==> src/rtl/daq_cmd_sequencer.sv <==
// Fast-command sequencer: decodes DAQ opcodes into channel enables and a time-reset
// pulse, and logs every accepted command into a FIFO read and acknowledged by the HPS.
module daq_cmd_sequencer #(
    parameter int unsigned N_CHAN     = 4,
    parameter int unsigned FIFO_DEPTH = 8,
    parameter int unsigned RST_PULSE  = 4
) (
    input  logic                          clk_50,
    input  logic                          rst,
    input  logic [3:0]                    cmd_code,
    input  logic [N_CHAN-1:0]             cmd_chan_mask,
    input  logic                          h2f_ack_cmd,
    output logic                          enable_acq,
    output logic [N_CHAN-1:0]             chan_en,
    output logic                          rst_time,
    output logic                          f2h_notify_cmd,
    output logic [3:0]                    cmd_code_mem,
    output logic [$clog2(FIFO_DEPTH):0]   cmd_fifo_level,
    output logic                          cmd_overflow
);

    localparam int unsigned PTR_W = $clog2(FIFO_DEPTH);
    localparam int unsigned LVL_W = PTR_W + 1;
    localparam int unsigned CNT_W = $clog2(RST_PULSE + 1);

    localparam logic [3:0] OP_RESET_DIF  = 4'h0;
    localparam logic [3:0] OP_RESET_BCID = 4'h1;
    localparam logic [3:0] OP_START      = 4'h2;
    localparam logic [3:0] OP_RAMFULL    = 4'h3;
    localparam logic [3:0] OP_STOP       = 4'h5;
    localparam logic [3:0] OP_IDLE       = 4'hE;

    typedef enum logic [1:0] {
        S_RESETTING = 2'd0,
        S_STOPPED   = 2'd1,
        S_RUNNING   = 2'd2
    } state_t;

    state_t             state_q;
    logic [CNT_W-1:0]   cnt_q;
    logic [N_CHAN-1:0]  chan_en_q;
    logic               enable_acq_q;
    logic               rst_time_q;

    logic [3:0]         cmd_prev_q;
    logic               ack_prev_q;
    logic [3:0]         mem_q [FIFO_DEPTH];
    logic [PTR_W-1:0]   wr_ptr_q, wr_ptr_d;
    logic [PTR_W-1:0]   rd_ptr_q, rd_ptr_d;
    logic [LVL_W-1:0]   level_q, level_d;
    logic [3:0]         head_q, head_d;
    logic               notify_q;
    logic               overflow_q;

    logic               cmd_event;
    logic               is_reset_cmd;
    logic               pop_ok;
    logic               push_ok;
    logic               drop;
    logic               fifo_full;

    // Event detection and log FIFO next-state
    always_comb begin
        cmd_event    = (cmd_code != cmd_prev_q) && (cmd_code != OP_IDLE);
        is_reset_cmd = cmd_event && ((cmd_code == OP_RESET_DIF) || (cmd_code == OP_RESET_BCID));
        fifo_full    = (level_q == LVL_W'(FIFO_DEPTH));
        pop_ok       = h2f_ack_cmd && !ack_prev_q && (level_q != '0);
        push_ok      = cmd_event && (!fifo_full || pop_ok);
        drop         = cmd_event && fifo_full && !pop_ok;
        wr_ptr_d     = push_ok ? wr_ptr_q + 1'b1 : wr_ptr_q;
        rd_ptr_d     = pop_ok  ? rd_ptr_q + 1'b1 : rd_ptr_q;
        level_d      = level_q;
        if (push_ok && !pop_ok) begin
            level_d = level_q + 1'b1;
        end else if (pop_ok && !push_ok) begin
            level_d = level_q - 1'b1;
        end
        // The new head may be the entry being written this cycle
        if (level_d == '0) begin
            head_d = OP_IDLE;
        end else if (push_ok && (wr_ptr_q == rd_ptr_d)) begin
            head_d = cmd_code;
        end else begin
            head_d = mem_q[rd_ptr_d];
        end
    end

    // Control FSM with registered enables and time-reset pulse
    always_ff @(posedge clk_50) begin
        if (rst) begin
            state_q      <= S_RESETTING;
            cnt_q        <= CNT_W'(RST_PULSE - 1);
            rst_time_q   <= 1'b1;
            chan_en_q    <= '0;
            enable_acq_q <= 1'b0;
        end else if (is_reset_cmd) begin
            state_q      <= S_RESETTING;
            cnt_q        <= CNT_W'(RST_PULSE - 1);
            rst_time_q   <= 1'b1;
            chan_en_q    <= '0;
            enable_acq_q <= 1'b0;
        end else begin
            case (state_q)
                S_RESETTING: begin
                    if (cnt_q == '0) begin
                        state_q    <= S_STOPPED;
                        rst_time_q <= 1'b0;
                    end else begin
                        cnt_q      <= cnt_q - 1'b1;
                        rst_time_q <= 1'b1;
                    end
                end
                S_STOPPED: begin
                    if (cmd_event && (cmd_code == OP_START) && (cmd_chan_mask != '0)) begin
                        state_q      <= S_RUNNING;
                        chan_en_q    <= cmd_chan_mask;
                        enable_acq_q <= 1'b1;
                    end
                end
                S_RUNNING: begin
                    if (cmd_event && ((cmd_code == OP_STOP) || (cmd_code == OP_RAMFULL))) begin
                        state_q      <= S_STOPPED;
                        chan_en_q    <= '0;
                        enable_acq_q <= 1'b0;
                    end
                end
                default: begin
                    state_q      <= S_RESETTING;
                    cnt_q        <= CNT_W'(RST_PULSE - 1);
                    rst_time_q   <= 1'b1;
                    chan_en_q    <= '0;
                    enable_acq_q <= 1'b0;
                end
            endcase
        end
    end

    // Log FIFO control and edge-detect history
    always_ff @(posedge clk_50) begin
        if (rst) begin
            cmd_prev_q <= OP_IDLE;
            ack_prev_q <= 1'b0;
            wr_ptr_q   <= '0;
            rd_ptr_q   <= '0;
            level_q    <= '0;
            head_q     <= OP_IDLE;
            notify_q   <= 1'b0;
            overflow_q <= 1'b0;
        end else begin
            cmd_prev_q <= cmd_code;
            ack_prev_q <= h2f_ack_cmd;
            wr_ptr_q   <= wr_ptr_d;
            rd_ptr_q   <= rd_ptr_d;
            level_q    <= level_d;
            head_q     <= head_d;
            notify_q   <= (level_d != '0);
            if (drop) begin
                overflow_q <= 1'b1;
            end
        end
    end

    // Log storage needs no reset: reads are gated by the level
    always_ff @(posedge clk_50) begin
        if (push_ok) begin
            mem_q[wr_ptr_q] <= cmd_code;
        end
    end

    assign enable_acq     = enable_acq_q;
    assign chan_en        = chan_en_q;
    assign rst_time       = rst_time_q;
    assign f2h_notify_cmd = notify_q;
    assign cmd_code_mem   = head_q;
    assign cmd_fifo_level = level_q;
    assign cmd_overflow   = overflow_q;

endmodule

==> config.mk <==
export PLATFORM = ihp-sg13g2
export DESIGN_NAME = daq_cmd_sequencer
export DESIGN_NICKNAME = d
export VERILOG_FILES = /design/src/rtl/daq_cmd_sequencer.sv
export SDC_FILE = /design/constraint.sdc
export NUM_CORES = 1
export LEC_CHECK = 0
export BUFFER_PORTS_ARGS = -buffer_cell sg13g2_buf_2
export CAP_MARGIN = 40
export CELL_PAD_IN_SITES_DETAIL_PLACEMENT = 0
export CELL_PAD_IN_SITES_GLOBAL_PLACEMENT = 1
export CORE_MARGIN = 24
export CORE_UTILIZATION = 49
export DETAILED_ROUTE_END_ITERATION = 10
export PLACE_DENSITY = 0.9
export SETUP_SLACK_MARGIN = 0.15
export SLEW_MARGIN = 25
export SYNTH_ARGS = -nofsm -noshare
export SYNTH_HDL_FRONTEND = slang
export SYNTH_SLANG_ARGS = --single-unit
==> constraint.sdc <==
create_clock -name clk_50 -period 1.6 [get_ports clk_50]
set_input_delay 0.08 -clock clk_50 [delete_from_list [all_inputs] [get_ports clk_50]]
set_output_delay 0.08 -clock clk_50 [all_outputs]
set_load 0.02 [all_outputs]
### Word level (Yosys, flattened, before mapping)

Memory sizes are Yosys's and may differ from the RTL's. A register that Yosys moved wholly into a read port is not among the register bits.
Index checks and enable logic that the tools add are counted.

* flip-flop bits (word level): 28
* memory bits (writable): 32
* bits of input ports: 11
* output and inout port bits: 16
* logic and storage cells: 84
* memories kept: 1

Memories
* mem_q: words 8, bits a word 4, read ports 1, clocked after memory_dff 1, write ports 1, RTL line 47 `logic [3:0] mem_q [FIFO_DEPTH];`

* $add $sub $neg: 5
* eq/ne operators: 13
* muxes and demuxes: 19
* bitwise logic cells: 2
* reductions and logical operators: 32

Operator list (number)
* 4-bit two-way mux: 4
* 1-bit logical AND: 12
* 4-bit case mux with 3 select lines: 1
* 4-bit nonzero test: 3
* 4-bit by 2-bit == test with 1-bit output (second input constant): 2
* 4-bit logical NOT: 2
* 2-bit != test (second input constant): 4
* 3-bit by 1-bit adder with 3-bit output (second input constant): 2
* 2-bit two-way mux: 3
* 3-bit two-way mux: 2
* 2-bit case mux with 3 select lines: 1
* 3-bit case mux with 2 select lines: 1
* 3-bit AND reduction: 2
* 2-bit OR reduction: 3
* 1-bit two-way mux: 5
* 4-bit by 1-bit adder with 4-bit output (second input constant): 1
* 4-bit by 1-bit == test with 1-bit output (second input constant): 1
* 4-bit by 3-bit == test with 1-bit output (second input constant): 1
* 4-bit == test (second input constant): 1
* 1-bit logical NOT: 4
* 4-bit != test: 1
* 4-bit != test (second input constant): 1
* 4-bit by 1-bit subtractor with 4-bit output (second input constant): 1
* 3-bit logical NOT: 1
* other kinds (9): 12

### Depth between registers and ports, before layout

Gate-level depths: netlist of the first run.

* depth after elaboration: 11
* depth in mapped cells: 11

### Least setup slack after synthesis of the first run

Ideal clock, no wire load.

* path type: reg2reg
* start point: register level_q[0], in the netlist cmd_fifo_level[0]
* end point: register head_q[3], in the netlist cmd_code_mem[3], read port of mem_q
* arrival time: 1369 ps
* setup slack: 112 ps
* stages on the path, launching flop included: 12
* buffers on the path: 4
* period minus slack after synthesis: 1488 ps
* path through: dfrbpq_1 -> buf_16 -> or4_1 -> buf_4 -> nand2_2 -> buf_8 -> xnor2_1 -> a221oi_1 -> nand3b_1 -> buf_4 -> mux2_1 -> or2_1

* cells in the longest elaborated chain, start to end: 10
* elaborated cells between the ends (all ways): 17

RTL lines
* from (decl): RTL line 50 `logic [LVL_W-1:0] level_q, level_d;`
* from (signal assigned): RTL line 154 `level_q <= level_d;`
* 4-bit == test / 4-bit nonzero test (equally long branches): RTL line 66, 67
* 1-bit logical NOT / 1-bit logical AND (equally long branches): RTL line 68, 67
* 1-bit logical OR: RTL line 68 `push_ok = cmd_event && (!fifo_full || pop_ok);`
* 1-bit logical AND: RTL line 68
* 1-bit logical NOT: RTL line 75 `end else if (pop_ok && !push_ok) begin`
* 1-bit logical AND: RTL line 75
* 4-bit two-way mux: RTL line 75
* 4-bit two-way mux: RTL line 73 `if (push_ok && !pop_ok) begin`
* 4-bit logical NOT: RTL line 79 `if (level_d == '0) begin`
* 2-bit OR reduction (no line)
* to (decl): RTL line 51 `logic [3:0] head_q, head_d;`

Parallel ways exist; a longest one is shown, timed or not.
A chain may end at the register's enable or synchronous reset.

### Worst setup path in the final report of the first run

* start point: input cmd_code[2]
* end point: register head_q[1], in the netlist cmd_code_mem[1], read port of mem_q

* cells in the longest elaborated chain, start to end: 9
* elaborated cells between the ends (all ways): 11

RTL lines
* from (decl): RTL line 10 `input logic [3:0] cmd_code,`
* 4-bit != test: RTL line 64 `cmd_event = (cmd_code != cmd_prev_q) && (cmd_code != OP_IDLE);`
* 1-bit logical AND *: RTL line 64
* 1-bit logical AND *: RTL line 68
* 1-bit logical NOT: RTL line 75
* 1-bit logical AND: RTL line 75
* 4-bit two-way mux: RTL line 75
* 4-bit two-way mux *: RTL line 73
* 4-bit logical NOT *: RTL line 79
* 2-bit OR reduction (no line) *

Every way passes the cells marked *; elsewhere a longest branch is shown, timed or not.

==> results_dict.tcl, run 1 <==
set metrics [dict create \
    netlist_instances 371 \
    pre_cts_slack_ns 0.0667 \
    synth_cell_types 35 \
    cts_tree "built" \
    avgSynthCellArea_um2 17.7 \
    design.core.area_um2 12700 \
    dieArea_um2 26800 \
    routed_via_density 5.86 \
    min_path_type "in2reg" \
    clock-sinks 64 \
    peakVddDrop_mv 6.33 \
    clk_path_buf_depth 2 \
    wl_per_cell_um 23.3 \
    path_max_fanout 5 \
    grtUsagemetal4_pct 0.135 \
    path_cells "dlygate4sd3_1 -> buf_2 -> xor2_1 -> or4_1 -> and2_2 -> xor2_1 -> a221oi_1 -> a221oi_1 -> buf_2 -> a21o_1" \
    cts-root-buf "buf_4" \
    antenna_found_initial 0 \
    drtIter0Drc 189 \
    layout-drive-gt1-share_pct 16.0 \
    dpl_cell_area_um2 7250 \
    synthTopCellsByCount "dfrbpq_1, mux2_1, nor2_1, nand3_1, o21ai_1" \
    grt_use_total_pct 6.42 \
    gp_congestion 0.499 \
    cts_buffers 17 \
    slowest_delay_ns 0.37 \
    rows 29 \
    wl_um 12400 \
    hold_viol 0 \
    path_class "in2reg" \
    reg2reg_depth 9 \
    end_kind "register" \
    cp-start-kind "input port" \
    report.final.slew_viol_count 0 \
    grt_pass1_vias 3055 \
    slew-limit-headroom_pct 84.9 \
    clock.fmax_mhz 690 \
    ant_nets 0 \
    clock_latency_ns 0.33 \
    synthFlopType "dfrbpq_1" \
    r2r_setup_slack_ns 0.17 \
    grt_pass1_wl_um 19300 \
    r2r_end "cmd_code_mem[3]" \
    drc 0 \
    grt_overflow 0 \
    start_util_pct 51.9 \
    num_vias 3106 \
    nNetsFinal 529 \
    tns_ns 0 \
    crit_arrival_ns 1.66 \
    tap_cells 0 \
    min_path_cells 3 \
    holdPathEnd "cmd_prev_q[1]" \
    first_pass_iters 4 \
    period_minus_slack_ns 1.45 \
    yosysMostFrequentCell "dfrbpq_1" \
    drv_fanout 1 \
    die_h_um 164 \
    busiest_layer "Metal2" \
    yosys-top-cells-area "dfrbpq_1, mux2_1, nand3_1, nor2_1, o21ai_1" \
    violations "max-fanout violations" \
    power_density_nw_per_um2 652 \
    hp-start "cmd_code[1]" \
    area_growth_pct 24.4 \
    io-pin-count 27 \
    grt_start_max_net_pins 17 \
    design_area_um2 8180 \
    dieWidth_um 164 \
    crit_slowest_cell "dlygate4sd3_1" \
    clkTransAtPathRegs_ns 0.03 \
    syn_area_um2 6580 \
    antenna_cells 0 \
    synth.largest_area_cell "dfrbpq_1" \
    status "finished, violations left" \
    metal3_usage_pct 10.2 \
    ys_seq_elements 64 \
    ys_seq_area_share_pct 47.7 \
    gr-usage-metal2_pct 16.0 \
    multiInputGateArea_um2 3180 \
    synth_top_area_share_pct 47.7 \
    finalSetupViolations 0 \
    drv_cap 0 \
    fin_worst_skew_ns 0.00740 \
    power.total_mw 5.33 \
    port_buffers 26 \
    setup_slack_ns 0.151 \
    dp_hpwl_um 8780 \
    regArea_um2 3140 \
    nFillCells 642 \
    yosys_warnings 1 \
    rsz0062_at_grt "true" \
    worstPathRequired_ns 1.81 \
    cts_htree_levels 4 \
    worst_pin_slew_ns 0.379 \
    leakage_nw 329 \
    finalCritPeriodShare_pct 90.6 \
    r2r_start "cmd_fifo_level[0]" \
]
==> registers in the layout, indices dropped and copies added (netlist names), 2 cells and up <==
register,flops
mem_q,32
chan_en,4
cmd_code_mem,4
cmd_fifo_level,4
cmd_prev_q,4
cnt_q,3
rd_ptr_q,3
wr_ptr_q,3
state_q,2
==> final cells by class <==
type                       instances  share of cell area, %
tie                               64                   5.68
inverter                          11                  0.732
clock buffer                      31                   6.03
timing repair buffer              89                   10.2
sequential                        64                   38.4
multi-input combinational        271                   38.9
==> repair_timing <==
action	CTS	global route
gates resized for setup	9	18
pin swaps	2	16
hold buffers	7	0
setup buffers	6	19
hold endpoints to repair	10	0
setup endpoints to repair	22	39
==> how the worst max path moves through the flow <==
stage / end / cells after the start / slack [ns] / startpoint
2_1_floorplan: cmd_code_mem[3] / 11 / 0.17 / cmd_fifo_level[0]
3_3_place_gp: cmd_code_mem[1] / 9 / 0.06 / ack_prev_q
3_5_place_dp: cmd_code_mem[1] / 9 / 0.07 / ack_prev_q
4_1_cts: mem_q[0][0] / 7 / 0.15 / cmd_prev_q[1]
5_1_grt: cmd_code_mem[3] / 9 / 0.08 / cmd_fifo_level[0]
6_report: cmd_code_mem[1] / 10 / 0.15 / cmd_code[2]
==> worst max-delay path: cells and delay by family <==
family                 cells  cell delay, ns
AO/OA/AOI/OAI              3            0.38
XOR/XNOR                   2            0.21
AND/OR/NAND/NOR            2            0.38
buffers and inverters      3            0.60
==> placed cells by master, fill, tap and decap left out, types with 12 or more instances in the layout <==
master / synthesis / final
tiehi: 1 / 64
nand3_1: 33 / 33
mux2_1: 47 / 47
a21oi_1: 16 / 16
buf_1: 15 / 52
buf_2: 4 / 37
nor2_1: 34 / 31
nand2_1: 16 / 12
buf_8: 1 / 17
o21ai_1: 20 / 20
dfrbpq_1: 64 / 60
==> through the flow <==
| stage | hold WS (ns) | util [%] | cells |
|---|---|---|---|
| global placement | 0.248 | 57.2 | 467 |
| global route | 0.0417 | 64.5 | 530 |
| floorplan | 0.170 | - | 434 |
| CTS | 0.0200 | 62.8 | 511 |
| detailed placement | 0.256 | 57.2 | 467 |
| finish | 0.0455 | 64.5 | 530 |
==> cells by family after synthesis <==
| group | count (synthesis) | share of synthesized area (%) |
|---|---|---|
| AOI/OAI and AO/OA | 49 | 7.36 |
| xor gates and xnor gates | 16 | 3.53 |
| buffers and inverters | 35 | 4.83 |
| DFF | 64 | 47.7 |
| muxes | 50 | 14.7 |
| other | 1 | 0.110 |
| and+or+nand+nor | 156 | 21.8 |
==> layer usage <==
metal / wire length (µm) / vias to the layer above
Metal2: 6560 / 1405
Metal5: 12 / -
Metal4: 545 / 2
Metal3: 5250 / 95
Metal1: - / 1604
==> report_power, final <==
part	internal, mW	switching (mW)
clock network	0.850	0.476
logic	0.575	0.512
registers	2.71	0.209
No activity file was read; power rests on OpenSTA's default activity.
==> run 2: changes to the inputs <==
--- a/config.mk
+++ b/config.mk
@@ -7,12 +7,10 @@
 export LEC_CHECK = 0
 export BUFFER_PORTS_ARGS = -buffer_cell sg13g2_buf_2
 export CAP_MARGIN = 40
-export CELL_PAD_IN_SITES_DETAIL_PLACEMENT = 0
-export CELL_PAD_IN_SITES_GLOBAL_PLACEMENT = 1
 export CORE_MARGIN = 24
-export CORE_UTILIZATION = 49
+export CORE_UTILIZATION = 60
 export DETAILED_ROUTE_END_ITERATION = 10
-export PLACE_DENSITY = 0.9
+export PLACE_DENSITY = 0.91
 export SETUP_SLACK_MARGIN = 0.15
 export SLEW_MARGIN = 25
 export SYNTH_ARGS = -nofsm -noshare
==> run 2 against run 1 <==
  * The run still ends with max-fanout violations unresolved
  * Clock-buffer cell count stayed put
  * Wire length increased by 6.4%
  * Critical path depth down 1
  * Clock power about the same
  * Sequential power barely moved
  * Non-clock buffer count is 11 lower
  * Die area fell by 13%
  * Core utilization rose by 11 points
  * Global-route usage rose by 1.1 points
  * Via count increased by 5.3%
  * Final cell count shrank 2.1%
  * Sequential share of layout area increased by 0.60 points
  * Highest routed layer unchanged
==> results_dict.tcl, run 2 (synthesis results as in run 1) <==
set metrics [dict create \
    final_util_pct 75.4 \
    fin_worst_skew_ns 0.00408 \
    reg2reg_depth 9 \
    power_density_nw_per_um2 663 \
    cts_htree_levels 4 \
    worstPathRequired_ns 1.81 \
    largest_register_ff_count 32 \
    hold_viol 0 \
    design_area_um2 8050 \
    grt_use_total_pct 7.48 \
    wl_metal3_um 5280 \
    report.final.slew_viol_count 0 \
    cp-start-kind "register" \
    r2r_start "ack_prev_q" \
    drtIter0Drc 245 \
    die_h_um 153 \
    nFillCells 414 \
    antenna_cells 0 \
    clkTransAtPathRegs_ns 0.03 \
    wl_metal4_um 1100 \
    regMostFlops "mem_q" \
    start_util_pct 61.6 \
    port_buffers 26 \
    nNetsFinal 518 \
    cts-root-buf "buf_4" \
    worst_pin_slew_ns 0.356 \
    slew-limit-headroom_pct 85.8 \
    dp_cells 466 \
    wl_metal2_um 6760 \
    cts_buffers 17 \
    violations "max-fanout violations" \
    hp-start "rst" \
    layout-drive-gt1-share_pct 15.2 \
    tns_ns 0 \
    grt_pass1_wl_um 20000 \
    wl_um 13200 \
    r2r_end "cmd_code_mem[1]" \
    peakVddDrop_mv 8.42 \
    rsz0062_at_grt "true" \
    dp_hpwl_um 8940 \
    clk_path_buf_depth 2 \
    routed_via_density 6.30 \
    whs_ns 0.0353 \
    area_growth_pct 22.5 \
    grt_start_max_net_pins 17 \
    tap_cells 0 \
    io-pin-count 27 \
    mostFrequentLayoutCells "tiehi, dfrbpq_1, mux2_1, buf_1, buf_2" \
    drc 0 \
    finalCritPeriodShare_pct 93.3 \
    dieArea_um2 23300 \
    crit_path_start "ack_prev_q" \
    path_max_fanout 7 \
    fin_cells 519 \
    clock_latency_ns 0.33 \
    power.total_mw 5.34 \
    clock-sinks 64 \
    finalSetupViolations 0 \
    rows 27 \
    end_kind "register" \
    status "finished, violations left" \
    clock.fmax_mhz 670 \
    setup_slack_ns 0.107 \
    r2r_setup_slack_ns 0.11 \
    pre_cts_slack_ns 0.146 \
    num_vias 3270 \
    min_path_type "in2reg" \
    drv_cap 0 \
    regArea_um2 3140 \
    holdPathEnd "cmd_prev_q[1]" \
    antenna_found_initial 0 \
    grt_pass1_vias 3036 \
    first_pass_iters 4 \
    multiInputGateArea_um2 3160 \
    gp_congestion 0.523 \
    ant_nets 0 \
    cts_tree "built" \
    crit_arrival_ns 1.71 \
    path_class "reg2reg" \
    min_path_cells 3 \
    period_minus_slack_ns 1.49 \
    leakage_nw 226 \
    wl_per_cell_um 25.4 \
    design.core.area_um2 10700 \
    final_common_cell "tiehi" \
    dpl_cell_area_um2 7240 \
    dieWidth_um 153 \
    drv_fanout 1 \
    grt_overflow 0 \
]
run 2: how the worst max path moves through the flow:
stage,end,cells past startpoint
4_1_cts,cmd_code_mem[1],8
2_1_floorplan,cmd_code_mem[3],11
3_3_place_gp,cmd_code_mem[1],8
3_5_place_dp,cmd_code_mem[2],8
5_1_grt,cmd_code_mem[1],9
6_report,cmd_code_mem[1],9
run 2: metal layers:
metal   track usage (%)  up-vias  share of wire [%]
Metal1                -     1588                  -
Metal2             20.2     1484                 51
Metal3             10.5      196                 40
Metal4            0.426        2                8.4
Metal5                0        -               0.13
run 2: what timing repair did:
| action | in CTS | in global routing |
|---|---|---|
| endpoints found under the hold margin | 5 | 0 |
| setup endpoints to repair | 17 | 41 |
| pin swaps | 2 | 8 |
| gates resized for setup | 3 | 16 |
| cloned | 0 | 0 |
| setup buffers | 2 | 16 |
| hold buffers | 4 | 0 |
run 2: cell type report:
| class | count | area share, % |
|---|---|---|
| Multi-Input combinational cell | 271 | 39.3 |
| Sequential cell | 64 | 39.0 |
| Timing Repair Buffer | 78 | 9.03 |
| Clock buffer | 31 | 6.13 |
| Tie cell | 64 | 5.77 |
| Inverter | 11 | 0.766 |
run 2: where the power goes:
group          switching, mW  total (mW)  internal (mW)
registers              0.239        2.95           2.71
logic                  0.519        1.08          0.560
clock network          0.463        1.31          0.850
total                   1.22        5.34           4.12
run 2: worst max-delay path, cell delays in order (launching register included):
cell,delay [ns]
dfrbpq_1,0.20
nand2b_2,0.16
nor2_1,0.16
buf_2,0.15
buf_1,0.14
o21ai_1,0.09
a21oi_1,0.09
mux2_1,0.11
nand4_1,0.11
a21o_1,0.15
==> run 3: changes to the inputs <==
--- a/config.mk
+++ b/config.mk
@@ -7,10 +7,10 @@
 export LEC_CHECK = 0
 export BUFFER_PORTS_ARGS = -buffer_cell sg13g2_buf_2
 export CAP_MARGIN = 40
-export CORE_MARGIN = 24
-export CORE_UTILIZATION = 60
+export CORE_UTILIZATION = 61
+export CTS_BUF_LIST = sg13g2_buf_2
 export DETAILED_ROUTE_END_ITERATION = 10
-export PLACE_DENSITY = 0.91
+export PLACE_DENSITY = 0.92
 export SETUP_SLACK_MARGIN = 0.15
 export SLEW_MARGIN = 25
 export SYNTH_ARGS = -nofsm -noshare
==> run 3 against run 2 <==
  * The flow still finishes with violations (max-fanout violations)
  * Clock-buffer cell count increased by 1
  * Largest power group unchanged
  * Via count increased by 1.3%
  * Hold slack improved by 0.039 ns
  * Non-clock buffer count increased by 9
  * Sequential share of layout area increased by 0.53 points
==> results_dict.tcl, run 3 (synthesis results as in run 1) <==
set metrics [dict create \
    routed_via_density 6.26 \
    antenna_cells 0 \
    area_growth_pct 20.8 \
    clock-sinks 64 \
    min_path_type "in2reg" \
    dieArea_um2 19300 \
    drv_cap 0 \
    grt_pass1_wl_um 20900 \
    hold_viol 0 \
    report.final.slew_viol_count 0 \
    crit_arrival_ns 1.80 \
    path_max_fanout 5 \
    die_h_um 139 \
    drc 0 \
    gp_congestion 0.508 \
    leakage_nw 220 \
    final_common_cell "tiehi" \
    port_buffers 26 \
    cts_htree_levels 4 \
    status "finished, violations left" \
    clk_path_buf_depth 2 \
    ant_nets 0 \
    drv_fanout 1 \
    drtIter0Drc 341 \
    grt_use_total_pct 9.75 \
    peakVddDrop_mv 7.52 \
    power_density_nw_per_um2 605 \
    slew-limit-headroom_pct 85.3 \
    path_class "reg2reg" \
    largest_register_ff_count 32 \
    clkTransAtPathRegs_ns 0.06 \
    fin_worst_skew_ns 0.0188 \
    cts_tree "built" \
    antenna_found_initial 0 \
    layout-drive-gt1-share_pct 17.2 \
    wl_um 13800 \
    clock_latency_ns 0.33 \
    design_area_um2 7950 \
    power.total_mw 4.81 \
    grt_start_max_net_pins 17 \
    first_pass_iters 4 \
    cp-start-kind "register" \
    nNetsFinal 527 \
    clock.fmax_mhz 626 \
    num_vias 3312 \
    dp_hpwl_um 9430 \
    end_kind "register" \
    dpl_cell_area_um2 7270 \
    mostFrequentLayoutCells "tiehi, dfrbpq_1, buf_2" \
    wl_per_cell_um 26.1 \
    grt_pass1_vias 3071 \
    worst_pin_slew_ns 0.368 \
    start_util_pct 62.4 \
    period_minus_slack_ns 1.60 \
    dieWidth_um 139 \
    design.core.area_um2 10500 \
    rsz0062_at_grt "true" \
    regMostFlops "mem_q" \
    rows 27 \
    whs_ns 0.0742 \
    grt_overflow 0 \
    io-pin-count 27 \
    cts-root-buf "buf_2" \
    finalCritPeriodShare_pct 99.8 \
    cts_buffers 17 \
    worstPathRequired_ns 1.80 \
    tap_cells 0 \
    violations "max-fanout violations" \
    finalSetupViolations 0 \
]
==> run 3: cell count changes in the layout (fill, tap and decap cells not counted), sizes merged <==
cell,previous run,this run
buf,105,113
dlygate4sd3,4,6
==> run 3: path summary, 6_finish.rpt <==
| kind | start | endpoint | slack (ns) | cells past startpoint |
|---|---|---|---|---|
| max | cmd_prev_q[1] | cmd_code_mem[2] | 0.002 | 8 |
| min | cmd_code[1] | cmd_prev_q[1] | 0.07 | 3 |
| max reg2reg | cmd_prev_q[1] | cmd_code_mem[2] | 0.002 | 8 |
| min reg2reg | cnt_q[2] | cnt_q[2] | 0.32 | 2 |
==> run 3: layer usage <==
layer	wire (µm)	up-vias	GRT usage, %	part of all wire [%]
Metal5	57	-	0	0.41
Metal4	1420	7	0.702	10
Metal3	5380	226	13.5	39
Metal2	6930	1479	26.6	50
Metal1	-	1600	-	-
==> run 3: cell type report <==
cell class / count / area, µm²
Fill cell: 398 / 2590
Multi-Input combinational cell: 271 / 3180
Sequential cell: 64 / 3140
Inverter: 11 / 59.9
Tie cell: 64 / 464
Timing Repair Buffer: 87 / 813
Clock buffer: 32 / 290
==> run 3: what timing repair did <==
item,4_1_cts,5_1_grt
resized for setup,6,9
hold endpoints to repair,9,1
pin swaps,6,7
hold buffers,5,1
endpoints found under the setup margin,28,41
setup buffers,12,12
==> run 3: stage by stage <==
stage	utilization [%]	instances	worst slack, ns	TNS [ns]
after CTS	74.0	516	0.139	0
after detailed placement	69.0	467	0.0503	0
final	75.4	529	0.00249	0
after global placement	69.0	467	0.126	0
after floorplan	-	434	0.173	0
after global routing	75.4	529	-0.0886	-0.346
==> run 3: power breakdown <==
| group | switching [mW] | internal, mW |
|---|---|---|
| logic | 0.528 | 0.570 |
| clock network | 0.403 | 0.383 |
| registers | 0.234 | 2.69 |
| total | 1.16 | 3.65 |
==> run 3: critical path, stage by stage (launching register included) <==
cell,delay [ns]
dfrbpq_1,0.19
xor2_1,0.16
or4_1,0.21
and4_2,0.23
buf_1,0.09
or2_1,0.08
a221oi_1,0.07
a221oi_1,0.29
a21o_1,0.15
